**src/rtl/delay_mem_arbiter_pkg.sv**
```systemverilog
// Shared definitions for the delay-line memory arbiter: requester ids and
// zero-fill sequencer states.
package delay_mem_arbiter_pkg;

    localparam logic ID_A = 1'b0;
    localparam logic ID_B = 1'b1;

    typedef enum logic {
        DELAY_ARB_IDLE  = 1'b0,
        DELAY_ARB_CLEAR = 1'b1
    } arb_state_e;

endpackage

```
**src/rtl/delay_mem_arbiter_if.sv**
```systemverilog
// Bundle of the two pipeline ports, the zero-fill control port and the
// delay-memory port. "slave" is the arbiter side, "master" the environment.
interface delay_mem_arbiter_if #(
    parameter int unsigned data_width = 16,
    parameter int unsigned addr_width = 16
);
    logic                  a_req;
    logic                  a_we;
    logic [addr_width-1:0] a_addr;
    logic [data_width-1:0] a_wdata;
    logic                  a_ack;
    logic [data_width-1:0] a_rdata;
    logic                  a_rvalid;

    logic                  b_req;
    logic                  b_we;
    logic [addr_width-1:0] b_addr;
    logic [data_width-1:0] b_wdata;
    logic                  b_ack;
    logic [data_width-1:0] b_rdata;
    logic                  b_rvalid;

    logic                  clear_start;
    logic [addr_width-1:0] clear_base;
    logic [addr_width:0]   clear_len;
    logic                  clear_busy;
    logic                  clear_done;

    logic                  mem_en;
    logic                  mem_we;
    logic [addr_width-1:0] mem_addr;
    logic [data_width-1:0] mem_wdata;
    logic [data_width-1:0] mem_rdata;

    modport slave (
        input  a_req, a_we, a_addr, a_wdata,
        output a_ack, a_rdata, a_rvalid,
        input  b_req, b_we, b_addr, b_wdata,
        output b_ack, b_rdata, b_rvalid,
        input  clear_start, clear_base, clear_len,
        output clear_busy, clear_done,
        output mem_en, mem_we, mem_addr, mem_wdata,
        input  mem_rdata
    );

    modport master (
        output a_req, a_we, a_addr, a_wdata,
        input  a_ack, a_rdata, a_rvalid,
        output b_req, b_we, b_addr, b_wdata,
        input  b_ack, b_rdata, b_rvalid,
        output clear_start, clear_base, clear_len,
        input  clear_busy, clear_done,
        input  mem_en, mem_we, mem_addr, mem_wdata,
        output mem_rdata
    );

endinterface

```
**src/rtl/delay_arb_tag_pipe.sv**
```systemverilog
// {valid, id} shift register that tracks outstanding reads so returning data
// can be steered to the pipeline that issued it.
module delay_arb_tag_pipe #(
    parameter int unsigned depth = 2
) (
    input  logic clk,
    input  logic rst_n,
    input  logic in_valid,
    input  logic in_id,
    output logic out_valid,
    output logic out_id
);

    logic [depth-1:0] valid_q, valid_d;
    logic [depth-1:0] id_q, id_d;

    always_comb begin
        valid_d[0] = in_valid;
        id_d[0]    = in_id;
        for (int i = 1; i < int'(depth); i++) begin
            valid_d[i] = valid_q[i-1];
            id_d[i]    = id_q[i-1];
        end
    end

    always_ff @(posedge clk or negedge rst_n) begin
        if (!rst_n) begin
            valid_q <= '0;
            id_q    <= '0;
        end else begin
            valid_q <= valid_d;
            id_q    <= id_d;
        end
    end

    assign out_valid = valid_q[depth-1];
    assign out_id    = id_q[depth-1];

endmodule

```
**src/rtl/delay_mem_arbiter.sv**
```systemverilog
// Single-port delay-memory arbiter: round-robin between pipelines A and B,
// background zero-fill in idle slots, read data steered back by tag.
module delay_mem_arbiter
    import delay_mem_arbiter_pkg::*;
#(
    parameter int unsigned data_width  = 16,
    parameter int unsigned addr_width  = 16,
    parameter int unsigned mem_latency = 2
) (
    input logic                clk,
    input logic                rst_n,
    delay_mem_arbiter_if.slave bus
);

    arb_state_e            state_q, state_d;
    logic [addr_width-1:0] ptr_q, ptr_d;
    logic [addr_width:0]   remaining_q, remaining_d;
    logic                  clear_busy_q, clear_busy_d;
    logic                  clear_done_q, clear_done_d;
    logic                  prio_q, prio_d;  // requester favoured when both compete
    logic                  a_ack_q, a_ack_d;
    logic                  b_ack_q, b_ack_d;
    logic                  mem_en_q, mem_en_d;
    logic                  mem_we_q, mem_we_d;
    logic [addr_width-1:0] mem_addr_q, mem_addr_d;
    logic [data_width-1:0] mem_wdata_q, mem_wdata_d;
    logic [data_width-1:0] a_rdata_q, a_rdata_d;
    logic [data_width-1:0] b_rdata_q, b_rdata_d;

    logic cand_a, cand_b;
    logic grant_a, grant_b, grant_clr;
    logic tag_valid, tag_id;
    logic a_rvalid, b_rvalid;

    // A requester whose ack is high this cycle is still holding the request
    // it was just granted, so it must not be considered again.
    always_comb begin
        cand_a    = bus.a_req & ~a_ack_q;
        cand_b    = bus.b_req & ~b_ack_q;
        grant_a   = cand_a & (~cand_b | (prio_q == ID_A));
        grant_b   = cand_b & (~cand_a | (prio_q == ID_B));
        grant_clr = ~cand_a & ~cand_b & (state_q == DELAY_ARB_CLEAR) &
                    (remaining_q != '0);
    end

    always_comb begin
        a_ack_d     = grant_a;
        b_ack_d     = grant_b;
        mem_en_d    = grant_a | grant_b | grant_clr;
        mem_we_d    = 1'b0;
        mem_addr_d  = mem_addr_q;
        mem_wdata_d = mem_wdata_q;
        prio_d      = prio_q;
        if (grant_a) begin
            mem_we_d    = bus.a_we;
            mem_addr_d  = bus.a_addr;
            mem_wdata_d = bus.a_wdata;
            prio_d      = ID_B;
        end else if (grant_b) begin
            mem_we_d    = bus.b_we;
            mem_addr_d  = bus.b_addr;
            mem_wdata_d = bus.b_wdata;
            prio_d      = ID_A;
        end else if (grant_clr) begin
            mem_we_d    = 1'b1;
            mem_addr_d  = ptr_q;
            mem_wdata_d = '0;
        end
    end

    // Completion is seen one cycle after the last write issues (remaining has
    // reached zero), which also covers a zero-length request.
    always_comb begin
        state_d      = state_q;
        ptr_d        = ptr_q;
        remaining_d  = remaining_q;
        clear_busy_d = clear_busy_q;
        clear_done_d = 1'b0;
        unique case (state_q)
            DELAY_ARB_IDLE: begin
                if (bus.clear_start) begin
                    state_d      = DELAY_ARB_CLEAR;
                    ptr_d        = bus.clear_base;
                    remaining_d  = bus.clear_len;
                    clear_busy_d = 1'b1;
                end
            end
            DELAY_ARB_CLEAR: begin
                if (remaining_q == '0) begin
                    state_d      = DELAY_ARB_IDLE;
                    clear_busy_d = 1'b0;
                    clear_done_d = 1'b1;
                end else if (grant_clr) begin
                    ptr_d       = ptr_q + 1'b1;
                    remaining_d = remaining_q - 1'b1;
                end
            end
        endcase
    end

    always_comb begin
        a_rvalid  = tag_valid & (tag_id == ID_A);
        b_rvalid  = tag_valid & (tag_id == ID_B);
        a_rdata_d = a_rvalid ? bus.mem_rdata : a_rdata_q;
        b_rdata_d = b_rvalid ? bus.mem_rdata : b_rdata_q;
    end

    always_ff @(posedge clk or negedge rst_n) begin
        if (!rst_n) begin
            state_q      <= DELAY_ARB_IDLE;
            ptr_q        <= '0;
            remaining_q  <= '0;
            clear_busy_q <= 1'b0;
            clear_done_q <= 1'b0;
            prio_q       <= ID_A;
            a_ack_q      <= 1'b0;
            b_ack_q      <= 1'b0;
            mem_en_q     <= 1'b0;
            mem_we_q     <= 1'b0;
            mem_addr_q   <= '0;
            mem_wdata_q  <= '0;
            a_rdata_q    <= '0;
            b_rdata_q    <= '0;
        end else begin
            state_q      <= state_d;
            ptr_q        <= ptr_d;
            remaining_q  <= remaining_d;
            clear_busy_q <= clear_busy_d;
            clear_done_q <= clear_done_d;
            prio_q       <= prio_d;
            a_ack_q      <= a_ack_d;
            b_ack_q      <= b_ack_d;
            mem_en_q     <= mem_en_d;
            mem_we_q     <= mem_we_d;
            mem_addr_q   <= mem_addr_d;
            mem_wdata_q  <= mem_wdata_d;
            a_rdata_q    <= a_rdata_d;
            b_rdata_q    <= b_rdata_d;
        end
    end

    delay_arb_tag_pipe #(
        .depth(mem_latency)
    ) u_tag_pipe (
        .clk      (clk),
        .rst_n    (rst_n),
        .in_valid (mem_en_q & ~mem_we_q),
        .in_id    (a_ack_q ? ID_A : ID_B),
        .out_valid(tag_valid),
        .out_id   (tag_id)
    );

    assign bus.a_ack      = a_ack_q;
    assign bus.b_ack      = b_ack_q;
    assign bus.a_rvalid   = a_rvalid;
    assign bus.b_rvalid   = b_rvalid;
    assign bus.a_rdata    = a_rdata_d;
    assign bus.b_rdata    = b_rdata_d;
    assign bus.clear_busy = clear_busy_q;
    assign bus.clear_done = clear_done_q;
    assign bus.mem_en     = mem_en_q;
    assign bus.mem_we     = mem_we_q;
    assign bus.mem_addr   = mem_addr_q;
    assign bus.mem_wdata  = mem_wdata_q;

endmodule

```
**src/flat_wrapper.sv**
```systemverilog
// flat-port wrapper written by rule: the top's interface ports become plain ports
module delay_mem_arbiter_flat import delay_mem_arbiter_pkg::*;
#(
    parameter int unsigned data_width  = 16,
    parameter int unsigned addr_width  = 16,
    parameter int unsigned mem_latency = 2
)
  (clk, rst_n, bus_a_req, bus_a_we, bus_a_addr, bus_a_wdata, bus_a_ack, bus_a_rdata, bus_a_rvalid, bus_b_req, bus_b_we, bus_b_addr, bus_b_wdata, bus_b_ack, bus_b_rdata, bus_b_rvalid, bus_clear_start, bus_clear_base, bus_clear_len, bus_clear_busy, bus_clear_done, bus_mem_en, bus_mem_we, bus_mem_addr, bus_mem_wdata, bus_mem_rdata);
  delay_mem_arbiter_if #(.data_width(data_width), .addr_width(addr_width)) bus_i ();
  input logic clk;
  input logic rst_n;
  input wire logic [$bits(bus_i.a_req)-1:0] bus_a_req;
  input wire logic [$bits(bus_i.a_we)-1:0] bus_a_we;
  input wire logic [$bits(bus_i.a_addr)-1:0] bus_a_addr;
  input wire logic [$bits(bus_i.a_wdata)-1:0] bus_a_wdata;
  output wire logic [$bits(bus_i.a_ack)-1:0] bus_a_ack;
  output wire logic [$bits(bus_i.a_rdata)-1:0] bus_a_rdata;
  output wire logic [$bits(bus_i.a_rvalid)-1:0] bus_a_rvalid;
  input wire logic [$bits(bus_i.b_req)-1:0] bus_b_req;
  input wire logic [$bits(bus_i.b_we)-1:0] bus_b_we;
  input wire logic [$bits(bus_i.b_addr)-1:0] bus_b_addr;
  input wire logic [$bits(bus_i.b_wdata)-1:0] bus_b_wdata;
  output wire logic [$bits(bus_i.b_ack)-1:0] bus_b_ack;
  output wire logic [$bits(bus_i.b_rdata)-1:0] bus_b_rdata;
  output wire logic [$bits(bus_i.b_rvalid)-1:0] bus_b_rvalid;
  input wire logic [$bits(bus_i.clear_start)-1:0] bus_clear_start;
  input wire logic [$bits(bus_i.clear_base)-1:0] bus_clear_base;
  input wire logic [$bits(bus_i.clear_len)-1:0] bus_clear_len;
  output wire logic [$bits(bus_i.clear_busy)-1:0] bus_clear_busy;
  output wire logic [$bits(bus_i.clear_done)-1:0] bus_clear_done;
  output wire logic [$bits(bus_i.mem_en)-1:0] bus_mem_en;
  output wire logic [$bits(bus_i.mem_we)-1:0] bus_mem_we;
  output wire logic [$bits(bus_i.mem_addr)-1:0] bus_mem_addr;
  output wire logic [$bits(bus_i.mem_wdata)-1:0] bus_mem_wdata;
  input wire logic [$bits(bus_i.mem_rdata)-1:0] bus_mem_rdata;
  assign bus_i.a_req = bus_a_req;
  assign bus_i.a_we = bus_a_we;
  assign bus_i.a_addr = bus_a_addr;
  assign bus_i.a_wdata = bus_a_wdata;
  assign bus_a_ack = bus_i.a_ack;
  assign bus_a_rdata = bus_i.a_rdata;
  assign bus_a_rvalid = bus_i.a_rvalid;
  assign bus_i.b_req = bus_b_req;
  assign bus_i.b_we = bus_b_we;
  assign bus_i.b_addr = bus_b_addr;
  assign bus_i.b_wdata = bus_b_wdata;
  assign bus_b_ack = bus_i.b_ack;
  assign bus_b_rdata = bus_i.b_rdata;
  assign bus_b_rvalid = bus_i.b_rvalid;
  assign bus_i.clear_start = bus_clear_start;
  assign bus_i.clear_base = bus_clear_base;
  assign bus_i.clear_len = bus_clear_len;
  assign bus_clear_busy = bus_i.clear_busy;
  assign bus_clear_done = bus_i.clear_done;
  assign bus_mem_en = bus_i.mem_en;
  assign bus_mem_we = bus_i.mem_we;
  assign bus_mem_addr = bus_i.mem_addr;
  assign bus_mem_wdata = bus_i.mem_wdata;
  assign bus_i.mem_rdata = bus_mem_rdata;
  delay_mem_arbiter #(.data_width(data_width), .addr_width(addr_width), .mem_latency(mem_latency)) u_core (.clk(clk), .rst_n(rst_n), .bus(bus_i));
endmodule
```
**config.mk**
```make
export PLATFORM = asap7
export DESIGN_NAME = delay_mem_arbiter_flat
export DESIGN_NICKNAME = d
export VERILOG_FILES = /design/src/rtl/delay_mem_arbiter_pkg.sv /design/src/rtl/delay_mem_arbiter_if.sv /design/src/rtl/delay_arb_tag_pipe.sv /design/src/rtl/delay_mem_arbiter.sv /design/src/flat_wrapper.sv
export SDC_FILE = /design/constraint.sdc
export NUM_CORES = 1
export LEC_CHECK = 0
export ABC_AREA = 1
export CORE_ASPECT_RATIO = 0.5
export CORE_UTILIZATION = 30
export CORNER = BC
export CTS_BUF_LIST = BUFx16f_ASAP7_75t_R
export DETAILED_ROUTE_END_ITERATION = 16
export DONT_BUFFER_PORTS = 1
export PLACE_DENSITY = 0.54
export SYNTH_ARGS = -nofsm -noshare
export SYNTH_HDL_FRONTEND = slang
export SYNTH_HIERARCHICAL = 1
export SYNTH_MINIMUM_KEEP_SIZE = 0
export SYNTH_SLANG_ARGS = --single-unit
```
**constraint.sdc**
```tcl
# times in ps, capacitances in fF
create_clock -name clk -period 325 [get_ports clk]
set_input_delay 32.5 -clock clk [delete_from_list [all_inputs] [get_ports clk]]
set_output_delay 32.5 -clock clk [all_outputs]
set_load 5 [all_outputs]
```
# After elaboration in Yosys (flattened, before gate mapping)
# Index checks and enable logic that the tools add are counted.
# op_classes
bitwise,22
multipliers,0
magnitude_cmp,0
div,0
shift,0
add_sub_neg,2
n_reduce_logical,6
mux,30
n_eq_ne,4
# ops
op,count
16-bit 2-to-1 mux,11
17-bit 2-to-1 mux,3
17-bit one-hot mux with 2 select lines,1
16-bit one-hot mux with 2 select lines,1
17-bit logical NOT,1
17-bit nonzero test,1
"17-bit by 1-bit subtractor with 17-bit output, second input constant",1
"16-bit by 1-bit adder with 16-bit output, second input constant",1
1-bit 2-to-1 mux,12
1-bit AND,10
"2-bit != test, second input constant",4
1-bit NOT,8
1-bit bitwise OR,4
1-bit one-hot mux with 2 select lines,2
3-bit AND reduction,1
3-bit nonzero test,1
2-bit AND reduction,1
2-bit nonzero test,1
# totals
ramBits,0
n_memories,0
register_bits,109
in_bits,120
output_inout_bits,72
rom_bits,0
wordCells,80
latch_bits,0

# Depth between registers and ports, before layout
# Gate-level depths: netlist of run 1.
# logic_depth
word_depth,9
mapped_depth,11
depth_no_buf,9

# Modules after synthesis
# The synthesis of run 1 kept the hierarchy.
# by_module_without_submodules
module,n_inst,seq_area_each_um2,area_per_inst_um2,cells_per_inst
delay_mem_arbiter,1,39.803,89.463,663
delay_arb_tag_pipe,1,1.516,1.852,9

# Least setup slack after synthesis of run 1
# No wires, ideal clock.
# synth_timing
kind,register -> register
start,register u_core.remaining_q[2]
end,register u_core.mem_addr_q[10] (netlist: u_core/bus.mem_addr[10])
slack_ps,93.3
path_stages_with_launch,10
setup_ps,15.1
n_path_buf,2
t_required_ps,309.9
arrival_time_ps,216.6
period_less_slack_ps,231.7
cell_sequence,DFFASRHQNx1 > NAND2x2 > NOR2x2 > NAND2x2 > NOR2x2 > AOI21x1 > NOR2x1 > BUFx3 > BUFx6f > OAI21x1
# synth_via
elab_chain_len,3
# synth_lines
item,line,source
start: declaration,delay_mem_arbiter.sv:17,"logic [addr_width:0] remaining_q, remaining_d;"
start signal: assignment,delay_mem_arbiter.sv:127,remaining_q <= remaining_d;
17-bit nonzero test,delay_mem_arbiter.sv:43,(remaining_q != '0);
1-bit AND,delay_mem_arbiter.sv:42,grant_clr = ~cand_a & ~cand_b & (state_q == DELAY_ARB_CLEAR) &
3-bit nonzero test (no source line),n/a,
end signal: assignment,delay_mem_arbiter.sv:135,mem_addr_q <= mem_addr_d;
end: declaration,delay_mem_arbiter.sv:25,"logic [addr_width-1:0] mem_addr_q, mem_addr_d;"
# Every way passes these cells.
# A chain may end at the register's enable or synchronous reset.

# Worst setup path in the final report of run 1
# layout_timing
start,register u_core.remaining_q[2]
end,register u_core.remaining_q[15]
# layout_via
elab_chain_len,4
elab_cells_between_ends,10
classes_between,1 x add/sub; 2 x eq/ne; 3 x mux; 1 x bitwise; 3 x reduce/logical
# layout_lines
item,line
17-bit by 1-bit subtractor with 17-bit output / 17-bit nonzero test (equally long branches),"delay_mem_arbiter.sv:95, delay_mem_arbiter.sv:43"
17-bit 2-to-1 mux / 1-bit AND (equally long branches),"delay_mem_arbiter.sv:93, delay_mem_arbiter.sv:42"
17-bit 2-to-1 mux / 2-bit != test (equally long branches),n/a
17-bit one-hot mux with 2 select lines / 3-bit AND reduction (equally long branches),n/a
# Several ways; a longest one is shown, not always the timed one. The select of a mux whose other input is x is not followed.

==> results.cfg, run 1 <==
[worst_setup_path]
critical_path_class = flop to flop
cp-end-kind = flop
cp-start-kind = flop
r2r_slack_ps = 66
worstPathRequired_ps = 353
r2r_cells = 9
cp_max_fo = 20
critPathArrivalTime_ps = 287

[floorplan]
ios = 192
floorplan.initialDensity_pct = 30.5
dieArea_sq_um = 382
die_x_um = 26.7
rows = 45
fp.coreArea_sq_um = 299
die_h_um = 14.3

[clock_network]
clk_path_buf_depth = 2
cts.sinks = 109
cts_tree = done
clk_latency_ps = 41
cts.htree.levels = 3
clk_pin_slew_ps = 12
cts-root-buf = BUFx16f
cts_buffers = 9

[power]
p_per_area_nw_per_um2 = 19000
leakage_nw = 52.9
peakVddDrop_mv = 4.86

[place]
hpwl_um = 1510
postPlaceCellArea_sq_um = 97.1
placedCellCount = 848
dp_slack_ps = 68.3
port_buffers = 0
place_congestion = 0.564

[final_layout]
final-seq-area_sq_um = 41.3
finalNonFillerCells = 908
drive_above_1_share_pct = 18.0
diodes = 0
areaGrowthSynthToFinish_pct = 15.2
fillCellCount = 1442
fin_nets = 933
multi_input_area_sq_um = 43.5
final_area_sq_um = 105

[sta]
max_slew.worst_pin.slew_ps = 245
slew_headroom_pct = 23.3
fin_crit_sh_pct = 79.7
hold_viol_final = 0
min_period_ps = 259
skew_ps = 5.43
fmax_mhz = 3860
setup_slack_ps = 66.1
setup_tns_ps = 0
setup_viol = 0
slew_viol_final = 0
rsz0062_at_grt = no

[global_route]
grt_pass1_wl_um = 3120
overflow = 0
track_usage_pct = 6.59
grt_max_degree = 110
grt_pass1_vias = 5785

[synthesis]
ys_ff_latch = 109
synth_area_sq_um = 91.3
synth-simple-area-share_pct = 23.9
synth-xor-area-share_pct = 0.878
synth-compound-area-share_pct = 22.8
synth_comb_area_leader = simple AND/OR/NAND/NOR gates
syn_inst = 672
synth_fa_ha_area_share_pct = 0
yosysWarningCount = 34
synthDistinctLibCells = 28
yosysSeqAreaShare_pct = 45.2
avgSynthCellArea_sq_um = 0.136

[flow_run]
cap_violations = 0

[detailed_routing]
dr.first_iter.drc_count = 153
dr.pass1.iters = 4
wirelength_um = 2040
drc_errors = 0
viasPerCell = 6.71
wire_per_inst_um = 2.25
vias = 6089
drtAntennaViolNets = 0

[outcome]
status = finished, final reports clean

[hold_path]
hold_class = primary input to async pin
-- cells in the mapped netlist --
cell type	number	area, sq um
AND4x1	1	0.102
BUFx3	6	0.525
OA21x2	23	2.35
INVx2	2	0.117
AO21x1	87	7.61
NOR2x2	3	0.437
OAI22x1	1	0.146
AO22x1	2	0.262
INVx1	77	3.37
NAND2x2	3	0.437
INVx3	4	0.292
NOR2x1	96	8.40
OAI21x1	40	4.67
TIEHIx1	2	0.0875
NAND2x1	103	9.01
AOI22x1	17	2.48
AOI21x1	23	2.68
AND3x1	3	0.262
BUFx6f	3	0.437
BUFx2	24	1.75
AND2x2	28	2.45
OR2x2	3	0.262
NOR3x1	1	0.160
XOR2x2	5	0.802
OA22x2	3	0.437
AO221x1	1	0.146
NAND3x1	2	0.321
DFFASRHQNx1	109	41.3
-- registers in the layout (all words and copies together) (netlist names), 2 cells and up --
name,cells
u_core/bus.mem_wdata,16
u_core/u_tag_pipe/id_q,2
u_core/ptr_q,16
u_core/u_tag_pipe/valid_q,2
u_core/a_rdata_q,16
u_core/bus.mem_addr,16
u_core/b_rdata_q,16
u_core/remaining_q,17
-- cell type report --
| cell class | count | share of cell area [%] |
|---|---|---|
| Sequential cell | 109 | 39.3 |
| Timing Repair Buffer | 56 | 4.20 |
| Multi-Input combinational cell | 445 | 41.3 |
| Clock inverter | 7 | 1.80 |
| Clock buffer | 9 | 2.75 |
| Tie cell | 109 | 4.53 |
| Tap cell | 90 | 2.50 |
| Inverter | 83 | 3.59 |
-- worst max-delay path: stages, from the launching register on --
cell and delay [ps]:
DFFASRHQNx1 59, NAND2x2 19, NOR2x2 18, NAND2x2 23, NOR2x2 16, AOI21x1 24
NOR2x2 16, BUFx3 30, AND2x2 25, AOI21x1 8
-- logic make-up (layout without fill, tap and decap cells) --
kind of cell | after synthesis | in the layout
compound gates | 197 | 197
buf+inv | 116 | 155
xor+xnor | 5 | 5
other cells | 2 | 109
simple gates | 243 | 243
flops | 109 | 109
-- worst paths after layout --
| check | startpoint | endpoint |
|---|---|---|
| max | u_core/remaining_q[2]$_DFFE_PN0P_ | u_core/remaining_q[15]$_DFFE_PN0P_ |
| min | rst_n | u_core/remaining_q[2]$_DFFE_PN0P_ |
| max reg2reg | u_core/remaining_q[2]$_DFFE_PN0P_ | u_core/remaining_q[15]$_DFFE_PN0P_ |
| min reg2reg | u_core/bus.a_ack$_DFF_PN0_ | u_core/u_tag_pipe/id_q[0]$_DFF_PN0_ |
| max in group asynchronous | rst_n | u_core/a_rdata_q[4]$_DFF_PN0_ |
| min in group clk | bus_clear_len[13] | u_core/remaining_q[13]$_DFFE_PN0P_ |
-- power breakdown --
group	leakage [nW]	internal, W	switching [W]
Sequential	12.7	0.000633	0.0000859
Clock	3.77	0.000277	0.000244
Combinational	36.4	0.000266	0.000487
Total	52.9	0.00118	0.000817
-- layer usage --
layer	wire length, um	part of all wire, %	GRT usage [%]
M2	688	34	12.7
M3	939	46	12.5
M4	188	9.2	3.08
M5	222	11	4.32
M6	0	0	0
M7	0	0	0
-- timing repair --
| item | CTS | global route |
|---|---|---|
| hold endpoints to repair | 127 | 5 |
| hold buffers | 39 | 5 |
| setup buffers | 0 | 0 |
-- through the flow --
| stage | total power (W) | hold WS [ps] | utilization (%) |
|---|---|---|---|
| 2_1_floorplan | 0.00140 | 15.6 | - |
| 3_3_place_gp | 0.00145 | 23.4 | 32.4 |
| 3_5_place_dp | 0.00145 | 23.7 | 32.4 |
| 4_1_cts | 0.00201 | 0.0331 | 35.0 |
| 5_1_grt | 0.00206 | 0.271 | 35.2 |
| 6_report | 0.00199 | 0.961 | 35.2 |
-- cells in the final DEF (no fill, tap or decap), types with 3 or more instances in the layout --
cell	instances
AND3x1	3
DFFASRHQNx1	109
NAND2x1	103
BUFx2	43
INVx1	77
XOR2x2	5
BUFx16f	9
INVx3	4
BUFx3	11
NOR2x2	4
OAI21x1	40
AND2x2	28
NAND2x2	3
OA21x2	23
NOR2x1	95
OR2x2	3
AOI22x1	17
TIEHIx1	109
AOI21x1	23
OA22x2	3
AO21x1	87
No activity file was read; power rests on OpenSTA's default activity.
==> inputs of run 2 (changes only) <==
--- a/config.mk
+++ b/config.mk
@@ -12,7 +12,7 @@
 export CTS_BUF_LIST = BUFx16f_ASAP7_75t_R
 export DETAILED_ROUTE_END_ITERATION = 16
 export DONT_BUFFER_PORTS = 1
-export PLACE_DENSITY = 0.54
+export PLACE_DENSITY = 0.56
 export SYNTH_ARGS = -nofsm -noshare
 export SYNTH_HDL_FRONTEND = slang
 export SYNTH_HIERARCHICAL = 1
==> constraint.sdc (replaced) <==
# times in ps, capacitances in fF
create_clock -name clk -period 210 [get_ports clk]
set_input_delay 21 -clock clk [delete_from_list [all_inputs] [get_ports clk]]
set_output_delay 21 -clock clk [all_outputs]
set_load 5 [all_outputs]
==> results.cfg, run 2 (synthesized netlist as in run 1, its figures left out) <==
[clock_network]
cts.htree.levels = 3
cts_tree = done
cts-root-buf = BUFx16f
clk_pin_slew_ps = 12
cts.sinks = 109
clk_latency_ps = 41
cts_buffers = 9
clk_path_buf_depth = 2

[worst_setup_path]
critPathArrivalTime_ps = 237
slowest_delay_ps = 44
cp-start-kind = flop
cp-end-kind = flop
cp_max_fo = 5
worstPathCellList = NAND2x1 > NOR2x1 > NAND2x1 > NOR2x2 > AOI21x1 > NOR2x2 > BUFx6f > BUFx6f > NAND2x2 > OA21x2
worstPathRequired_ps = 236
crit_slowest_cell = DFFASRHQNx1
critical_path_class = flop to flop

[place]
hpwl_um = 1550
port_buffers = 0
placedCellCount = 883
postPlaceCellArea_sq_um = 101
place_congestion = 0.542

[power]
leakage_nw = 65.5
peakVddDrop_mv = 6.69
power.total_w = 0.00324
p_per_area_nw_per_um2 = 27400

[final_layout]
largest_register = u_core/remaining_q
final-seq-area_sq_um = 41.3
drive_above_1_share_pct = 32.2
layout_common_cells = 117 x BUFx2, 109 x DFFASRHQNx1, 109 x TIEHIx1
layout_commonest_cell = BUFx2
areaGrowthSynthToFinish_pct = 29.8
final_area_sq_um = 119
largest_register_ffs = 17
fin_nets = 1065
finalNonFillerCells = 1040
final_util_pct = 39.6
multi_input_area_sq_um = 45.4
fillCellCount = 1480
diodes = 0

[outcome]
violations = hold timing, setup timing
status = finished with violations

[sta]
setup_slack_ps = -1.17
rsz0062_at_grt = yes
max_slew.worst_pin.slew_ps = 247
whs_ps = -1.47
setup_tns_ps = -1.75
skew_ps = 4.28
slew_viol_final = 0
min_period_ps = 211
fin_crit_sh_pct = 101
slew_headroom_pct = 22.9
hold_viol_final = 3
setup_viol = 4
fmax_mhz = 4740

[floorplan]
die_x_um = 26.7
dieArea_sq_um = 382
fp.coreArea_sq_um = 299
die_h_um = 14.3
rows = 45
ios = 192
floorplan.initialDensity_pct = 30.5

[global_route]
grt_pass1_vias = 6462
grt_pass1_wl_um = 3210
track_usage_pct = 6.68
overflow = 0
grt_max_degree = 110

[detailed_routing]
dr.first_iter.drc_count = 169
drc_errors = 0
wirelength_um = 2140
vias = 6733
wire_per_inst_um = 2.06
viasPerCell = 6.47
drtAntennaViolNets = 0
dr.pass1.iters = 4

[flow_run]
cap_violations = 0

[hold_path]
hold_class = primary input to async pin
## run 2: changes by cell type in the layout (fill, tap and decap cells not counted), moves of 7 or more
cell     previous run  this run
AND2x2             28        21
NAND2x1           103        84
BUFx3              11        46
AND2x4              0         7
BUFx6f              1        19
BUFx2              43       117
NAND2x2             3        22
## run 2: report_power, final
group          total, W  leakage [nW]  internal, W  switching, W
logic           0.00139          49.3     0.000544      0.000848
clock network  0.000761          3.49     0.000416      0.000345
registers       0.00109          12.7     0.000981      0.000108
total           0.00324          65.5      0.00194       0.00130
## run 2: final timing paths
check	endpoint	depth (start not counted)	startpoint	slack, ps
worst max-delay path	u_core/remaining_q[7]$_DFFE_PN0P_	10	u_core/remaining_q[9]$_DFFE_PN0P_	-1
worst max register to register	u_core/remaining_q[7]$_DFFE_PN0P_	10	u_core/remaining_q[9]$_DFFE_PN0P_	-1
worst min register to register	u_core/u_tag_pipe/id_q[0]$_DFF_PN0_	0	u_core/bus.a_ack$_DFF_PN0_	33
max in group asynchronous	u_core/b_rdata_q[2]$_DFF_PN0_	2	rst_n	134
min in group clk	u_core/bus.mem_wdata[6]$_DFFE_PN0P_	4	bus_b_wdata[6]	4
worst min-delay path	u_core/remaining_q[3]$_DFFE_PN0P_	2	rst_n	-1
## run 2: metrics by stage
stage | worst slack, ps | hold slack (ps)
after floorplan | -14.7 | 4.10
after detailed placement | 0.868 | 12.0
final | -1.17 | -1.47
after CTS | -0.0160 | 0.263
after global routing | -10.8 | 0.396
after global placement | 4.88 | 12.0
## run 2: cell type report
class	instances	share of cell area (%)
multi-input combinational	446	38.3
tap	90	2.21
tie	109	4.02
clock buffer	9	2.44
clock inverter	7	0.959
inverter	83	3.25
timing repair buffer	187	14.0
sequential	109	34.9
## run 2: routing by layer
layer | track usage (%) | vias up | routed length, um
M7 | 0 | - | 0
M6 | 0 | 0 | 0
M5 | 5.01 | 0 | 250
M2 | 13.0 | 3623 | 738
M3 | 12.8 | 363 | 1010
M1 | - | 2568 | -
M4 | 2.23 | 179 | 143
## run 2: repair_timing
action	4_1_cts	5_1_grt
setup buffers	3	13
hold buffers	116	0
hold endpoints to repair	202	0
endpoints found under the setup margin	32	86
pin swaps	2	17
cloned	0	9
## run 2: worst max-delay path: cells and delay by family, from the launching register on
family	cells	cell delay, ps
compound gates	2	31
buf+inv	2	33
flops	1	44
simple gates	6	86
==> inputs of run 3 (changes only) <==
--- a/config.mk
+++ b/config.mk
@@ -7,12 +7,13 @@
 export LEC_CHECK = 0
 export ABC_AREA = 1
 export CORE_ASPECT_RATIO = 0.5
-export CORE_UTILIZATION = 30
+export CORE_UTILIZATION = 35
 export CORNER = BC
 export CTS_BUF_LIST = BUFx16f_ASAP7_75t_R
 export DETAILED_ROUTE_END_ITERATION = 16
 export DONT_BUFFER_PORTS = 1
-export PLACE_DENSITY = 0.56
+export PLACE_DENSITY = 0.61
+export SKIP_LAST_GASP = 1
 export SYNTH_ARGS = -nofsm -noshare
 export SYNTH_HDL_FRONTEND = slang
 export SYNTH_HIERARCHICAL = 1
==> results.cfg, run 3 (synthesized netlist as in run 1, its figures left out) <==
[detailed_routing]
viasPerCell = 6.60
dr.pass1.iters = 3
wire_per_inst_um = 2.01
dr.first_iter.drc_count = 96
wirelength_um = 2050
drtAntennaViolNets = 0
vias = 6723
drc_errors = 0

[final_layout]
final-seq-area_sq_um = 41.3
fillCellCount = 1246
layout_common_cells = 112 x BUFx2, 109 x DFFASRHQNx1, 109 x TIEHIx1
layout_commonest_cell = BUFx2
largest_register = u_core/remaining_q
largest_register_ffs = 17
diodes = 0
areaGrowthSynthToFinish_pct = 26.6
multi_input_area_sq_um = 44.3
drive_above_1_share_pct = 30.7
fin_nets = 1050

[sta]
whs_ps = 2.49
setup_tns_ps = 0
min_period_ps = 209
skew_ps = 4.07
setup_slack_ps = 1.23
fin_crit_sh_pct = 99.4
fmax_mhz = 4790
rsz0062_at_grt = yes
slew_viol_final = 0
hold_viol_final = 0
max_slew.worst_pin.slew_ps = 182
slew_headroom_pct = 43.2
setup_viol = 0

[power]
peakVddDrop_mv = 10.2
leakage_nw = 62.6
p_per_area_nw_per_um2 = 27700

[outcome]
status = finished, final reports clean

[place]
place_congestion = 0.568
port_buffers = 0
hpwl_um = 1480
dp_slack_ps = 4.47

[worst_setup_path]
worstPathRequired_ps = 235
cp_max_fo = 16
cp-end-kind = flop
critPathArrivalTime_ps = 234
critical_path_class = flop to flop
cp-start-kind = flop

[global_route]
grt_pass1_vias = 6490
overflow = 0
grt_pass1_wl_um = 3130
track_usage_pct = 7.43
grt_max_degree = 110

[clock_network]
cts.htree.levels = 3
clk_path_buf_depth = 2
cts_tree = done
cts.sinks = 109
clk_latency_ps = 40
clk_pin_slew_ps = 11
cts_buffers = 9
cts-root-buf = BUFx16f

[floorplan]
die_x_um = 24.8
fp.coreArea_sq_um = 258
die_h_um = 13.4
dieArea_sq_um = 333
floorplan.initialDensity_pct = 35.3
ios = 192
rows = 42

[hold_path]
hold_class = primary input to async pin

[flow_run]
cap_violations = 0
## run 3: cell types whose count changed in the layout (fill, tap and decap cells not counted), sizes merged
| cell | delta |
|---|---|
| BUF | -15 |
| INV | -1 |
## run 3: timing repair
action / in CTS / in global routing
hold endpoints to repair: 202 / 0
hold buffers: 113 / 0
pin swaps: 0 / 5
setup buffers: 0 / 6
cloned: 0 / 6
endpoints found under the setup margin: 20 / 64
## run 3: cell type report
cell class / count / share of cell area [%]
clock buffers: 9 / 2.50
tie cells: 109 / 4.12
inverters: 83 / 3.34
well taps: 84 / 2.12
repair buffers: 172 / 12.9
flip-flops and latches: 109 / 35.7
multi-input cells: 446 / 38.3
clock inverters: 6 / 0.946
## run 3: final timing paths
path                                                   startpoint                                     end  slack [ps]  cells past startpoint
max                            u_core/remaining_q[15]$_DFFE_PN0P_       u_core/remaining_q[7]$_DFFE_PN0P_           1                      9
min                                                         rst_n           u_core/b_rdata_q[4]$_DFF_PN0_           2                      2
max reg2reg                    u_core/remaining_q[15]$_DFFE_PN0P_       u_core/remaining_q[7]$_DFFE_PN0P_           1                      9
min reg2reg                u_core/u_tag_pipe/valid_q[0]$_DFF_PN0_  u_core/u_tag_pipe/valid_q[1]$_DFF_PN0_          32                      1
max in group asynchronous                                   rst_n       u_core/remaining_q[6]$_DFFE_PN0P_         148                      2
min in group clk                                    bus_b_addr[9]      u_core/bus.mem_addr[9]$_DFFE_PN0P_           4                      4
## run 3: power breakdown
part | internal [W] | leakage (nW) | switching (W)
clock | 0.000415 | 3.48 | 0.000342
combinational | 0.000532 | 46.4 | 0.000825
sequential | 0.000980 | 12.7 | 0.000107
## run 3: through the flow
step	instances	total power, W	cell area (sq um)	util [%]
after CTS	1006	0.00319	114	44.0
after detailed placement	878	0.00233	101	39.1
final	1018	0.00320	116	44.7
after floorplan	779	0.00218	96.5	-
after global routing	1018	0.00330	116	44.7
after global placement	878	0.00232	101	39.1
## run 3: per-layer routing
metal	global-route usage [%]	wire [um]	share of wire, %	vias to the layer above
M1	-	-	-	2537
M2	15.0	725	35	3648
M3	14.9	976	48	360
M4	2.59	162	7.9	174
M5	4.19	185	9.0	2
M6	0	0	0	2
M7	0	0	0	-
## run 3: critical path, cell delays in order (launching register included)
cell	delay (ps)
DFFASRHQNx1	44
NAND2x1	19
NOR2x1	12
NAND2x1	14
NOR2x2	11
AOI21x1	17
NOR2x2	20
BUFx6f	22
NAND2x1	11
OA21x2	16
